$ cat config.mk
export PLATFORM = asap7
export DESIGN_NAME = llc_stage_fifo
export DESIGN_NICKNAME = d
export VERILOG_FILES = /design/src/rtl/llc_stage_fifo_pkg.sv /design/src/rtl/llc_fifo_ptr.sv /design/src/rtl/llc_stage_fifo.sv
export SDC_FILE = /design/constraint.sdc
export NUM_CORES = 1
export LEC_CHECK = 0
export ABC_CLOCK_PERIOD_IN_PS = 800
export BUFFER_PORTS_ARGS = -buffer_cell BUFx2_ASAP7_75t_R
export CORE_MARGIN = 0.75
export CORE_UTILIZATION = 30
export CORNER = TC
export DETAILED_ROUTE_END_ITERATION = 7
export PLACE_DENSITY_LB_ADDON = 0.15
export REMOVE_ABC_BUFFERS = 1
export SLEW_MARGIN = 20
export SYNTH_ARGS = -nofsm -noshare
export SYNTH_HDL_FRONTEND = slang
export SYNTH_HIERARCHICAL = 1
export SYNTH_MINIMUM_KEEP_SIZE = 0
export SYNTH_SLANG_ARGS = --single-unit
$ cat constraint.sdc
# times in ps, capacitances in fF
create_clock -name clk -period 800 [get_ports clk]
set_input_delay 0 -clock clk [delete_from_list [all_inputs] [get_ports clk]]
set_output_delay 0 -clock clk [all_outputs]
set_load 1 [all_outputs]
$ cat src/rtl/llc_stage_fifo_pkg.sv
`default_nettype none
// +----------------------------------------------------------------------+
// | Module   : llc_stage_fifo_pkg                                        |
// | Purpose  : Shared constants and helpers for the LLC inter-stage      |
// |            buffer (default depths per pipeline boundary, pointer     |
// |            width helper).                                            |
// | Ports    : none (package)                                            |
// | Revision : 1.0  initial release                                      |
// +----------------------------------------------------------------------+
package llc_stage_fifo_pkg;

   // Default depths for the individual LLC pipeline boundaries.
   localparam int LLC_FIFO_DEPTH_MEM    = 4;
   localparam int LLC_FIFO_DEPTH_LOOKUP = 4;
   localparam int LLC_FIFO_DEPTH_PROC   = 2;

   // Pointer width able to index 0..depth-1; never narrower than one bit.
   function automatic int fifo_ptr_w(input int depth);
      return (depth > 1) ? $clog2(depth) : 1;
   endfunction

endpackage
`default_nettype wire

$ cat src/rtl/llc_fifo_ptr.sv
`default_nettype none
// +----------------------------------------------------------------------+
// | Module   : llc_fifo_ptr                                              |
// | Purpose  : Wrap-around index counter 0..DEPTH-1 with explicit wrap,  |
// |            used for the FIFO read and write pointers.                |
// | Ports    : clk, rst_n (async active-low), en (advance), clr (sync    |
// |            clear, wins over en), ptr (current index).                |
// | Revision : 1.0  initial release                                      |
// +----------------------------------------------------------------------+
module llc_fifo_ptr
   import llc_stage_fifo_pkg::*;
#(
   parameter int DEPTH = 4,
   parameter int PTR_W = fifo_ptr_w(DEPTH)
) (
   input  logic             clk,
   input  logic             rst_n,
   input  logic             en,
   input  logic             clr,
   output logic [PTR_W-1:0] ptr
);

   localparam logic [PTR_W-1:0] LAST_IDX = PTR_W'(DEPTH - 1);

   logic [PTR_W-1:0] ptr_q;
   logic [PTR_W-1:0] ptr_d;

   // Wrap is explicit so non-power-of-two depths index correctly.
   always_comb begin
      ptr_d = ptr_q;
      if (clr) begin
         ptr_d = '0;
      end else if (en) begin
         ptr_d = (ptr_q == LAST_IDX) ? '0 : ptr_q + 1'b1;
      end
   end

   always_ff @(posedge clk or negedge rst_n) begin
      if (!rst_n) begin
         ptr_q <= '0;
      end else begin
         ptr_q <= ptr_d;
      end
   end

   assign ptr = ptr_q;

endmodule
`default_nettype wire

$ cat src/rtl/llc_stage_fifo.sv
`default_nettype none
// +----------------------------------------------------------------------+
// | Module   : llc_stage_fifo                                            |
// | Purpose  : Generic LLC inter-stage FIFO, FWFT or registered output,  |
// |            with occupancy, almost-full and sticky error flags.       |
// | Ports    : clk, rst_n (async active-low), flush (sync clear),        |
// |            push/data_in (write), pop (consume head),                 |
// |            data_out/valid_out (head or last popped payload),         |
// |            full, empty, almost_full, usage (from registered count),  |
// |            err_overflow, err_underflow (sticky until rst_n/flush).   |
// | Revision : 1.0  initial release                                      |
// +----------------------------------------------------------------------+
module llc_stage_fifo
   import llc_stage_fifo_pkg::*;
#(
   parameter int WIDTH     = 64,
   parameter int DEPTH     = 4,
   parameter int AF_THRESH = DEPTH - 1,
   parameter int FWFT      = 1
) (
   input  logic                       clk,
   input  logic                       rst_n,
   input  logic                       flush,
   input  logic                       push,
   input  logic [WIDTH-1:0]           data_in,
   input  logic                       pop,
   output logic [WIDTH-1:0]           data_out,
   output logic                       valid_out,
   output logic                       full,
   output logic                       empty,
   output logic                       almost_full,
   output logic [$clog2(DEPTH+1)-1:0] usage,
   output logic                       err_overflow,
   output logic                       err_underflow
);

   localparam int PTR_W = fifo_ptr_w(DEPTH);
   localparam int USE_W = $clog2(DEPTH + 1);
   localparam logic [USE_W-1:0] DEPTH_U = USE_W'(DEPTH);
   localparam logic [USE_W-1:0] AF_U    = USE_W'(AF_THRESH);

   logic [WIDTH-1:0] mem_q [DEPTH];
   logic [USE_W-1:0] usage_q, usage_d;
   logic             ovf_q, ovf_d;
   logic             unf_q, unf_d;
   logic [PTR_W-1:0] wr_ptr, rd_ptr;
   logic             push_acc, pop_acc;

   // Status comes only from the registered count, never from push/pop.
   assign full        = (usage_q == DEPTH_U);
   assign empty       = (usage_q == '0);
   assign almost_full = (usage_q >= AF_U);
   assign usage       = usage_q;

   // A pop at full frees its slot in the same cycle, so push is taken too.
   // flush overrides both.
   assign push_acc = !flush && push && (!full || pop);
   assign pop_acc  = !flush && pop && !empty;

   always_comb begin
      usage_d = usage_q;
      ovf_d   = ovf_q;
      unf_d   = unf_q;
      if (flush) begin
         usage_d = '0;
         ovf_d   = 1'b0;
         unf_d   = 1'b0;
      end else begin
         if (push_acc && !pop_acc) begin
            usage_d = usage_q + 1'b1;
         end else if (pop_acc && !push_acc) begin
            usage_d = usage_q - 1'b1;
         end
         if (push && !push_acc) begin
            ovf_d = 1'b1;
         end
         if (pop && empty) begin
            unf_d = 1'b1;
         end
      end
   end

   always_ff @(posedge clk or negedge rst_n) begin
      if (!rst_n) begin
         usage_q <= '0;
         ovf_q   <= 1'b0;
         unf_q   <= 1'b0;
      end else begin
         usage_q <= usage_d;
         ovf_q   <= ovf_d;
         unf_q   <= unf_d;
      end
   end

   // Payload storage is intentionally left unreset.
   always_ff @(posedge clk) begin
      if (push_acc) begin
         mem_q[wr_ptr] <= data_in;
      end
   end

   llc_fifo_ptr #(
      .DEPTH (DEPTH),
      .PTR_W (PTR_W)
   ) u_wr_ptr (
      .clk   (clk),
      .rst_n (rst_n),
      .en    (push_acc),
      .clr   (flush),
      .ptr   (wr_ptr)
   );

   llc_fifo_ptr #(
      .DEPTH (DEPTH),
      .PTR_W (PTR_W)
   ) u_rd_ptr (
      .clk   (clk),
      .rst_n (rst_n),
      .en    (pop_acc),
      .clr   (flush),
      .ptr   (rd_ptr)
   );

   assign err_overflow  = ovf_q;
   assign err_underflow = unf_q;

   generate
      if (FWFT != 0) begin : g_fwft
         assign data_out  = mem_q[rd_ptr];
         assign valid_out = !empty;
      end else begin : g_reg_out
         logic [WIDTH-1:0] dout_q, dout_d;
         logic             vout_q, vout_d;

         // valid_out is a single-cycle pulse following each accepted pop;
         // pop_acc is already low during flush, which clears the pulse.
         always_comb begin
            dout_d = dout_q;
            vout_d = pop_acc;
            if (pop_acc) begin
               dout_d = mem_q[rd_ptr];
            end
         end

         always_ff @(posedge clk or negedge rst_n) begin
            if (!rst_n) begin
               dout_q <= '0;
               vout_q <= 1'b0;
            end else begin
               dout_q <= dout_d;
               vout_q <= vout_d;
            end
         end

         assign data_out  = dout_q;
         assign valid_out = vout_q;
      end
   endgenerate

endmodule
`default_nettype wire

=== Yosys cells after proc, flatten, opt, wreduce, memory -nomap -nowiden ===
Memory sizes are Yosys's and may differ from the RTL's.
Index checks and enable logic that the tools add are counted.

* Bits of input ports: 69
* Flip-flop bits (word level): 9
* Logic and storage cells: 49
* Memories kept: 1
* Memory bits (writable): 256
* Output and inout bits: 73

{| class="wikitable"
|+ Memory list
! memory !! words !! width !! rd ports !! clocked after memory_dff !! wr ports !! RTL line !! RTL
|-
| mem_q || 4 || 64 || 1 || 0 || 1 || llc_stage_fifo.sv:42 || <nowiki>logic [WIDTH-1:0] mem_q [DEPTH];</nowiki>
|}

* Order comparisons: 1
* Muxes and demuxes: 15
* Equality and inequality tests: 3
* Add/subtract/negate cells: 4
* Reduce and logical (&&, ||, !) cells: 20

{| class="wikitable"
|+ Operators with widths
! cell !! count
|-
| two-way mux 2 bit || 6
|-
| two-way mux 3 bit || 3
|-
| logical AND 1 bit || 8
|-
| nonzero test 2 bit || 4
|-
| two-way mux 1 bit || 6
|-
| logical NOT 1 bit || 5
|-
| adder 2 x 1 -> 2 bit, second input constant || 2
|-
| equality test 2 bit, second input constant || 2
|-
| adder 3 x 1 -> 3 bit, second input constant || 1
|-
| equality test 3 bit, second input constant || 1
|-
| greater-or-equal comparator 3 x 2 -> 1 bit, second input constant || 1
|-
| logical NOT 3 bit || 1
|-
| nonzero test 3 bit || 1
|-
| subtractor 3 x 1 -> 3 bit, second input constant || 1
|-
| logical OR 1 bit || 1
|}

=== Depth between registers and ports, before layout ===
Gate-level depths: netlist of run 1.

* Depth in word-level cells: 9
* Depth in mapped cells: 10
* Gate-level depth less buffers: 6

=== Modules after synthesis ===
The synthesis of run 1 kept the hierarchy.

{| class="wikitable"
|+ By module, submodules not included
! module !! area each (um2) !! cells an instance !! instances !! seq. area each (um2)
|-
| llc_stage_fifo || 181.273 || 1464 || 1 || 76.545
|-
| llc_fifo_ptr || 1.502 || 11 || 2 || 0.758
|}

=== Worst setup path after synthesis of run 1 ===
No wires, ideal clock.

* Kind: register -> register
* From: register usage_q[1], in the netlist usage[1]
* To: register u_wr_ptr.ptr_q[1], in the netlist u_wr_ptr/ptr[1]
* Buffers on the path: 3
* Slack: 504.9 ps
* Arrival: 272.9 ps
* Stages on the path, launching flop included: 10
* Clock period less this slack: 295.1 ps
* Required time: 777.8 ps
* Path through: DFFASRHQNx1 > NAND2x2 > OR3x1 > BUFx6f > BUFx12f > BUFx6f > AND3x1 > INVx1 > OR3x1 > AOI21x1

* Longest elaborated chain between the ends: 5

{| class="wikitable"
|+ RTL lines
! what !! RTL line !! RTL
|-
| start: declaration || llc_stage_fifo.sv:43 || <nowiki>logic [USE_W-1:0] usage_q, usage_d;</nowiki>
|-
| start signal: assignment || llc_stage_fifo.sv:89 || <nowiki>usage_q <= usage_d;</nowiki>
|-
| equality test 3 bit || llc_stage_fifo.sv:50 || <nowiki>assign full = (usage_q == DEPTH_U);</nowiki>
|-
| logical NOT 1 bit || llc_stage_fifo.sv:57 || <nowiki>assign push_acc = !flush && push && (!full || pop);</nowiki>
|-
| logical OR 1 bit || llc_stage_fifo.sv:57 ||
|-
| logical AND 1 bit || llc_stage_fifo.sv:57 ||
|-
| via push_acc || llc_stage_fifo.sv:47 || <nowiki>logic push_acc, pop_acc;</nowiki>
|-
| nonzero test 2 bit (no source line) || -- ||
|-
| end signal: assignment || llc_fifo_ptr.sv:42 || <nowiki>ptr_q <= ptr_d;</nowiki>
|-
| end: declaration || llc_fifo_ptr.sv:25 || <nowiki>logic [PTR_W-1:0] ptr_q;</nowiki>
|}

The timed path passes the listed nets, and every way through them passes these cells.
A chain may end at the register's enable or synchronous reset.

=== Final worst setup path of run 1 ===
* From: register usage_q[0], in the netlist usage[0]
* To: memory mem_q[3][51]

* Longest elaborated chain between the ends: 6

{| class="wikitable"
|+ RTL lines
! what !! RTL line !! RTL
|-
| equality test 3 bit || llc_stage_fifo.sv:50 ||
|-
| logical NOT 1 bit || llc_stage_fifo.sv:57 ||
|-
| logical OR 1 bit || llc_stage_fifo.sv:57 ||
|-
| logical AND 1 bit || llc_stage_fifo.sv:57 ||
|-
| two-way mux 1 bit || llc_stage_fifo.sv:97 || <nowiki>if (push_acc) begin</nowiki>
|-
| two-way mux 1 bit (not written as such) || llc_stage_fifo.sv:98 || <nowiki>mem_q[wr_ptr] <= data_in;</nowiki>
|-
| end: declaration || llc_stage_fifo.sv:42 ||
|}

No other way between the ends.

==> flow_metrics.py, run 1 <==
metrics = {
    "power_and_ir_drop": {
        "p_comb_share_pct": 25.0,
        "p_total_mw": 1.19,
        "internal_power_mw": 0.881,
        "peakVddDrop_uv": 1870,
        "cellPowerDensity_nw_per_um2": 5390,
        "p_leak_nw": 204,
        "p_seq_share_pct": 49.2,
        "p_clk_share_pct": 25.8,
        "switchingPower_mw": 0.307,
        "switching_share_pct": 25.9,
    },
    "finish": {
        "stdcell_count": 2059,
        "utilization_pct": 36.3,
        "drive_above_1_share_pct": 43.1,
        "antenna_cells": 0,
        "final_area_um2": 221,
        "fin_nets": 1935,
        "area_growth_pct": 19.7,
    },
    "global_routing": {
        "grt_max_degree": 139,
        "grt_util_all_layers_pct": 7.84,
        "grt_pass1_wl_um": 7060,
        "grt_pass1_vias": 13396,
        "grt_overflow_total": 0,
    },
    "yosys": {
        "syn-instance-count": 1486,
        "synth_top_area_share_pct": 40.5,
        "async_flop_share_pct": 3.40,
        "yosys-top-cells-count": "DFFHQNx1, INVx1, AO21x1, AND3x1, NAND2x1",
        "avgSynthCellArea_um2": 0.124,
        "ys_types": 28,
        "netlist_top_cells_area": "DFFHQNx1, AO21x1, OA21x2",
        "yosys.area.top_type": "DFFHQNx1",
        "synthFlopType": "DFFHQNx1",
        "synthesis.area_um2": 184,
        "synth_compound_gate_area_share_pct": 28.6,
        "yosysWarnings": 34,
        "synth-seq-cells": 265,
        "synthXorXnorAreaFrac_pct": 0.348,
        "synth.most_common_cell": "DFFHQNx1",
        "synth_comb_area_leader": "compound AO/OA/AOI/OAI gates",
        "synth-adder-area-share_pct": 0,
        "yosysSeqAreaShare_pct": 42.4,
        "synthSimpleGateAreaFrac_pct": 17.0,
    },
    "sta": {
        "fin_skew_ps": 8.48,
        "finalCriticalPeriod_ps": 486,
        "rsz0062_at_grt": "no",
        "fmax_ghz": 2.06,
        "setup_viol": 0,
        "fin_crit_sh_pct": 60.8,
        "whs_ps": 2.31,
        "slew_headroom_pct": 20.5,
        "finalHoldViolCount": 0,
        "tightestPinTransition_ps": 254,
        "maxSlewViolCount": 0,
    },
    "worst_setup_path": {
        "worstRegToRegCells": 7,
        "start_kind": "register",
        "r2r-start": "usage[0]",
        "critPathRequiredTime_ps": 871,
        "crit_fanout": 104,
        "regToRegEndpoint": "mem_q[3][51]",
        "crit_type": "reg -> reg",
        "arrival_ps": 557,
        "r2r_slack_ps": 314,
        "critPathCaptureType": "register",
    },
    "floorplan": {
        "dieArea_um2": 691,
        "core_um2": 608,
        "start_util_pct": 30.3,
        "pin_count": 142,
        "placementRows": 91,
        "die_w_um": 26.3,
        "die_h_um": 26.3,
    },
    "min_path": {
        "hold_end": "mem_q[2][14]",
        "holdPathStages": 6,
        "hp-class": "in -> reg",
        "holdCritStartpoint": "data_in[14]",
    },
    "place": {
        "dp_hpwl_um": 2320,
        "portBuffers": 141,
        "gp_congestion": 0.518,
        "place_area_um2": 190,
        "placedCellCount": 1701,
    },
    "cts": {
        "cts_num_sinks": 265,
        "htree_levels": 1,
        "tritoncts.num_buffers": 17,
        "clkLatencyLatePin_ps": 88,
        "cts_resized": 0,
        "ctsRootBufferMaster": "BUFx8",
        "cts_buffer_depth": 3,
        "tritoncts": "built",
        "clk_pin_slew_ps": 17,
    },
    "status": {
        "outcome": "completed",
    },
    "route": {
        "num_vias": 14110,
        "drt_wl_total_um": 4570,
        "avgRoutedWirePerCell_um": 2.22,
        "vias_per_cell": 6.85,
        "drtIter0Drc": 211,
        "drtAntennaViolNets": 0,
        "first_pass_iters": 4,
        "drc": 0,
    },
    "job": {
        "maxCapViolCount": 0,
    },
}
==> cell families (layout without fill, tap and decap cells) <==
kind of cell	count (synthesis)	after routing
DFF	265	265
and+or+nand+nor	354	354
AOI/OAI and AO/OA	522	522
buffers and inverters	338	723
other	3	9
xor gates and xnor gates	4	4
==> cell usage in the layout (no fill, tap or decap) <==
cell type,instances
XOR2x2,4
BUFx8,3
OR3x1,70
NOR2x2,1
OA21x2,129
DFFHQNx1,256
NAND2x1,130
INVx2,6
NOR2x1,4
NAND2x2,3
AND4x1,6
OA211x2,66
INVx1,203
BUFx6f,5
BUFx10,3
AND2x4,1
AOI21x1,66
AO21x1,178
OA33x2,1
OR4x1,2
BUFx2,470
BUFx3,7
TIEHIx1,9
BUFx16f,14
BUFx24,1
AO21x2,82
INVx8,2
AND2x2,2
DFFASRHQNx1,9
INVx3,3
BUFx4f,6
AND3x1,135
==> metal layers <==
metal | share of wire (%) | GRT usage, % | wire (um)
M2 | 46 | 20.1 | 2110
M3 | 47 | 15.5 | 2130
M4 | 5.4 | 1.35 | 249
M5 | 1.7 | 1.13 | 79
M6 | 0 | 0 | 0
M7 | 0 | 0 | 0
==> metrics by stage <==
step	setup TNS (ps)	setup slack (ps)
CTS	0	308
finish	0	314
global route	0	271
detailed placement	0	326
floorplan	-41042	-278
global placement	0	324
==> area by class of cell <==
class	count	area, um2
Clock buffer	27	6.27
Clock inverter	3	0.292
Fill cell	3092	387
Inverter	211	9.45
Multi-Input combinational cell	880	84.7
Sequential cell	265	78.1
Tap cell	182	5.31
Tie cell	9	0.394
Timing Repair Buffer	482	36.1
==> registers in the layout (all words and copies together), names as in the netlist <==
| name | flops |
|---|---|
| err_underflow | 1 |
| usage | 3 |
| u_wr_ptr/ptr | 2 |
| mem_q | 256 |
| err_overflow | 1 |
| u_rd_ptr/ptr | 2 |
==> worst max path at each step <==
stage / start / to / slack [ps]
2_1_floorplan: usage[0] / mem_q[2][12] / -278
3_3_place_gp: usage[0] / mem_q[3][43] / 324
3_5_place_dp: usage[0] / mem_q[3][55] / 326
4_1_cts: usage[0] / mem_q[3][51] / 308
5_1_grt: usage[0] / mem_q[3][46] / 271
6_report: usage[0] / mem_q[3][51] / 314
==> power groups by stage <==
stage	clock [mW]	combinational, mW	sequential [mW]
2_1_floorplan	0	0.204	0.594
3_3_place_gp	0	0.261	0.598
3_5_place_dp	0	0.262	0.598
4_1_cts	0.313	0.300	0.585
5_1_grt	0.325	0.316	0.589
6_report	0.307	0.298	0.584
==> critical path: stages (launching register included) <==
cell         delay [ps]
DFFASRHQNx1          87
NAND2x2              30
OR3x1                26
BUFx6f               52
BUFx6f               83
AND2x4               81
AO21x1               39
BUFx2                19
==> repair_timing <==
action	CTS	global route
endpoints found under the hold margin	274	0
hold buffers	327	0
setup buffers	0	0
Power figures use the tool's default switching activity.
==> run 2: changes to the inputs <==
ABC_CLOCK_PERIOD_IN_PS = 440   (was 800)
clock period = 440 ps   (was 800 ps; I/O delays follow)
==> run 2 against run 1 <==
Effect of this change:
- the flow now finishes with violations (slew limit)
- critical path depth decreased by 2
- worst hold slack improved by 1.1 ps
- combinational power increased by 80%
- highest routed layer unchanged
- critical path type unchanged
- wire length increased by 1.9%
- via count increased by 1.3%
- core utilization decreased by 0.094 points
==> flow_metrics.py, run 2 (synthesized netlist as in run 1, its figures left out) <==
metrics = {
    "status": {
        "outcome": "finished, violations left",
        "violations": "slew limit",
    },
    "route": {
        "drc": 0,
        "first_pass_iters": 4,
        "drt_wl_total_um": 4660,
        "drtIter0Drc": 242,
        "num_vias": 14292,
        "avgRoutedWirePerCell_um": 2.28,
        "vias_per_cell": 7.00,
        "drtAntennaViolNets": 0,
    },
    "power_and_ir_drop": {
        "p_total_mw": 2.18,
        "p_seq_share_pct": 48.8,
        "p_clk_share_pct": 26.6,
        "cellPowerDensity_nw_per_um2": 9910,
        "internal_power_mw": 1.62,
        "peakVddDrop_uv": 2940,
        "switching_share_pct": 25.5,
        "p_comb_share_pct": 24.6,
        "p_leak_nw": 205,
        "switchingPower_mw": 0.556,
    },
    "floorplan": {
        "placementRows": 91,
        "core_um2": 608,
        "die_h_um": 26.3,
        "pin_count": 142,
        "die_w_um": 26.3,
        "start_util_pct": 30.3,
        "dieArea_um2": 691,
    },
    "global_routing": {
        "grt_pass1_wl_um": 7120,
        "grt_util_all_layers_pct": 7.95,
        "grt_pass1_vias": 13373,
        "grt_overflow_total": 0,
        "grt_max_degree": 128,
    },
    "sta": {
        "fmax_ghz": 2.36,
        "setup_viol": 0,
        "slew_headroom_pct": -15.4,
        "maxSlewViolCount": 51,
        "finalCriticalPeriod_ps": 424,
        "fin_skew_ps": 6.40,
        "fin_crit_sh_pct": 96.4,
        "whs_ps": 3.36,
        "setup_ws_ps": 16.0,
        "finalHoldViolCount": 0,
        "rsz0062_at_grt": "no",
        "tightestPinTransition_ps": 369,
    },
    "cts": {
        "htree_levels": 1,
        "ctsRootBufferMaster": "BUFx8",
        "tritoncts": "built",
        "cts_buffer_depth": 3,
        "tritoncts.num_buffers": 17,
        "cts_resized": 0,
        "cts_num_sinks": 265,
        "postCtsSetupBuffers": 0,
        "ctsHoldBuffers": 301,
        "clk_pin_slew_ps": 18,
        "clkLatencyLatePin_ps": 85,
    },
    "finish": {
        "area_growth_pct": 19.4,
        "fin_nets": 1920,
        "max_flop_register": "mem_q",
        "antenna_cells": 0,
        "final_cell_mix": "BUFx2, DFFHQNx1, INVx1",
        "multi_input_area_um2": 84.7,
        "seqCellArea_um2": 78.1,
        "largest_reg_flops": 256,
        "drive_above_1_share_pct": 42.6,
        "final_area_um2": 220,
        "final_common_cell": "BUFx2",
        "utilization_pct": 36.2,
        "n_fill_cell": 3110,
    },
    "worst_setup_path": {
        "slowest_delay_ps": 86,
        "start_kind": "register",
        "critPathCaptureType": "register",
        "cp_cell_sequence": "NAND2x2 > OR3x1 > BUFx10 > AND3x1 > AO21x2",
        "worst-path-buf-inv": 1,
        "crit_slowest_cell": "DFFASRHQNx1",
        "crit_type": "reg -> reg",
        "crit_fanout": 127,
        "critPathRequiredTime_ps": 509,
        "path_delay_family": "simple AND/OR/NAND/NOR gates",
        "arrival_ps": 494,
    },
    "place": {
        "place_area_um2": 191,
        "gp_congestion": 0.517,
        "portBuffers": 141,
        "dp_hpwl_um": 2520,
        "dpl_worst_slack_ps": 80.1,
    },
    "min_path": {
        "hp-class": "in -> reg",
    },
    "job": {
        "maxCapViolCount": 0,
    },
}
run 2: changes by cell type in the layout (fill, tap and decap cells not counted), sizes merged:
cell / previous run / this run
BUF: 509 / 495
INV: 214 / 212
run 2: path summary, 6_finish.rpt:
check | slack (ps) | cells past startpoint | end | startpoint
worst max-delay path | 16 | 5 | mem_q[2][62] | usage[0]
worst min-delay path | 3 | 6 | mem_q[1][61] | data_in[61]
worst max register to register | 16 | 5 | mem_q[2][62] | usage[0]
worst min register to register | 65 | 2 | mem_q[1][6] | mem_q[1][6]
max in group asynchronous | 412 | 7 | u_rd_ptr/ptr[1] | rst_n
min in group asynchronous | 5 | 7 | err_underflow | rst_n
run 2: layout make-up:
type | count | share of cell area, %
clock inverter | 1 | 0.0331
clock buffer | 28 | 3.07
sequential | 265 | 35.5
tie | 9 | 0.179
inverter | 211 | 4.30
tap | 182 | 2.41
timing repair buffer | 467 | 16.0
multi-input combinational | 880 | 38.5
run 2: per-layer routing:
layer / GRT usage, % / part of all wire [%] / wire (um) / up-vias
M7: 0 / 0 / 0 / -
M6: 0 / 0 / 0 / 0
M5: 1.12 / 1.7 / 77 / 0
M4: 1.49 / 6.3 / 295 / 105
M3: 15.8 / 46 / 2160 / 618
M2: 20.1 / 46 / 2120 / 7911
M1: - / - / - / 5658
run 2: per-stage QoR:
step	instances	TNS [ps]
after floorplan	1365	-124875
after global placement	1712	0
after detailed placement	1712	0
after CTS	2042	0
after global routing	2043	0
final	2043	0
run 2: power by group through the flow:
| stage | clock, mW | sequential (mW) | combinational (mW) |
|---|---|---|---|
| 2_1_floorplan | 0 | 1.08 | 0.371 |
| 3_3_place_gp | 0 | 1.09 | 0.472 |
| 3_5_place_dp | 0 | 1.09 | 0.475 |
| 4_1_cts | 0.591 | 1.06 | 0.541 |
| 5_1_grt | 0.612 | 1.07 | 0.570 |
| 6_report | 0.580 | 1.06 | 0.537 |
run 2: worst register-to-register path, stage by stage, from the launching register on:
cell	delay [ps]
DFFASRHQNx1	86
NAND2x2	29
OR3x1	51
BUFx10	48
AND3x1	175
AO21x2	19
==> run 3: changes to the inputs <==
CELL_PAD_IN_SITES_DETAIL_PLACEMENT = 1   (was unset)
CELL_PAD_IN_SITES_GLOBAL_PLACEMENT = 1   (was unset)
==> run 3 against run 2 <==
Effect of this change:
- the flow now finishes without violations
- clock skew is 2.5 ps higher
- fmax up 5.5%
- non-clock buffer count increased by 26
- flip-flop and latch count unchanged
- critical path depth increased by 1
- critical path type is now reg -> out
- largest power group unchanged
- highest routed layer unchanged
==> flow_metrics.py, run 3 (synthesized netlist as in run 1, its figures left out) <==
metrics = {
    "status": {
        "outcome": "completed",
    },
    "global_routing": {
        "grt_util_all_layers_pct": 8.40,
        "grt_max_degree": 193,
        "grt_pass1_vias": 14177,
        "grt_pass1_wl_um": 7500,
        "grt_overflow_total": 0,
    },
    "place": {
        "placedCellCount": 1711,
        "gp_congestion": 0.514,
        "dp_hpwl_um": 2600,
        "portBuffers": 141,
    },
    "worst_setup_path": {
        "critPathCaptureType": "primary output",
        "arrival_ps": 402,
        "slowest_delay_ps": 82,
        "start_kind": "register",
        "cp_cell_sequence": "INVx8 > BUFx6f > NAND2x1 > OA211x2 > AO21x1 > BUFx2",
        "critPathRequiredTime_ps": 440,
        "crit_fanout": 52,
        "crit_type": "reg -> out",
        "crit_slowest_cell": "DFFASRHQNx1",
    },
    "route": {
        "avgRoutedWirePerCell_um": 2.36,
        "num_vias": 14452,
        "drtIter0Drc": 238,
        "drtAntennaViolNets": 0,
        "drc": 0,
        "first_pass_iters": 3,
        "vias_per_cell": 6.99,
        "drt_wl_total_um": 4890,
    },
    "cts": {
        "clk_pin_slew_ps": 15,
        "ctsRootBufferMaster": "BUFx8",
        "cts_resized": 0,
        "ctsHoldBuffers": 327,
        "cts_num_sinks": 265,
        "clkLatencyLatePin_ps": 89,
        "tritoncts": "built",
        "cts_buffer_depth": 3,
        "htree_levels": 1,
        "tritoncts.num_buffers": 18,
        "postCtsSetupBuffers": 0,
    },
    "floorplan": {
        "core_um2": 608,
        "start_util_pct": 30.3,
        "dieArea_um2": 691,
        "die_h_um": 26.3,
        "pin_count": 142,
        "placementRows": 91,
        "die_w_um": 26.3,
    },
    "sta": {
        "fmax_ghz": 2.49,
        "finalSetupTns_ps": 0,
        "tightestPinTransition_ps": 224,
        "whs_ps": 4.35,
        "maxSlewViolCount": 0,
        "finalCriticalPeriod_ps": 402,
        "rsz0062_at_grt": "no",
        "slew_headroom_pct": 30.0,
        "setup_viol": 0,
        "finalHoldViolCount": 0,
        "fin_crit_sh_pct": 91.3,
        "fin_skew_ps": 8.87,
    },
    "finish": {
        "fin_nets": 1947,
        "seqCellArea_um2": 78.1,
        "final_common_cell": "BUFx2",
        "final_cell_mix": "BUFx2, DFFHQNx1, INVx1",
        "area_growth_pct": 20.8,
        "utilization_pct": 36.6,
        "stdcell_count": 2068,
        "max_flop_register": "mem_q",
        "antenna_cells": 0,
        "largest_reg_flops": 256,
        "n_fill_cell": 3767,
        "drive_above_1_share_pct": 43.4,
        "multi_input_area_um2": 84.7,
    },
    "power_and_ir_drop": {
        "cellPowerDensity_nw_per_um2": 9940,
        "p_leak_nw": 208,
        "p_seq_share_pct": 48.1,
        "p_total_mw": 2.21,
        "switchingPower_mw": 0.569,
        "peakVddDrop_uv": 3050,
        "switching_share_pct": 25.7,
        "internal_power_mw": 1.64,
        "p_clk_share_pct": 27.4,
        "p_comb_share_pct": 24.6,
    },
    "min_path": {
        "hp-class": "in -> reg",
    },
    "job": {
        "maxCapViolCount": 0,
    },
}
[run 3: per-stage QoR]
| stage | worst slack, ps | instance area (um2) |
|---|---|---|
| 6_report | 38.2 | 223 |
| 5_1_grt | 20.4 | 223 |
| 4_1_cts | 44.5 | 222 |
| 3_5_place_dp | 94.5 | 191 |
| 3_3_place_gp | 102 | 191 |
| 2_1_floorplan | -638 | 172 |
[run 3: layout make-up]
class / count / area share [%]
clock buffer: 26 / 3.11
sequential: 265 / 35.1
tie: 9 / 0.177
timing repair buffer: 493 / 16.8
tap: 182 / 2.38
multi-input combinational: 880 / 38.0
inverter: 211 / 4.25
clock inverter: 2 / 0.190
[run 3: path summary, 6_finish.rpt]
| check | end | slack [ps] | cells past startpoint | start |
|---|---|---|---|---|
| setup / recovery | data_out[15] | 38 | 6 | u_rd_ptr/ptr[1] |
| hold / removal | mem_q[2][8] | 4 | 6 | data_in[8] |
| setup reg to reg | mem_q[3][44] | 69 | 6 | usage[0] |
| hold reg to reg | mem_q[1][60] | 65 | 2 | mem_q[1][60] |
| max in group asynchronous | u_rd_ptr/ptr[0] | 399 | 8 | rst_n |
| min in group asynchronous | u_wr_ptr/ptr[0] | 17 | 8 | rst_n |
[run 3: power groups by stage]
stage	sequential, mW	combinational [mW]	clock (mW)
final	1.06	0.543	0.605
after global routing	1.07	0.577	0.636
after CTS	1.07	0.547	0.617
after detailed placement	1.09	0.477	0
after global placement	1.09	0.474	0
after floorplan	1.08	0.371	0
[run 3: metal layers]
layer / vias to the layer above / wire (um) / GRT usage [%]
M7: - / 0 / 0
M3: 452 / 2350 / 17.4
M6: 0 / 0 / 0
M2: 8195 / 2210 / 20.5
M1: 5710 / - / -
M4: 95 / 232 / 1.44
M5: 0 / 103 / 1.25
[run 3: critical path: cells and delay by family, from the launching register on]
kind / cells / cell delay, ps
buffers and inverters: 3 / 113
DFF: 1 / 82
AOI/OAI and AO/OA: 2 / 65
and+or+nand+nor: 1 / 15
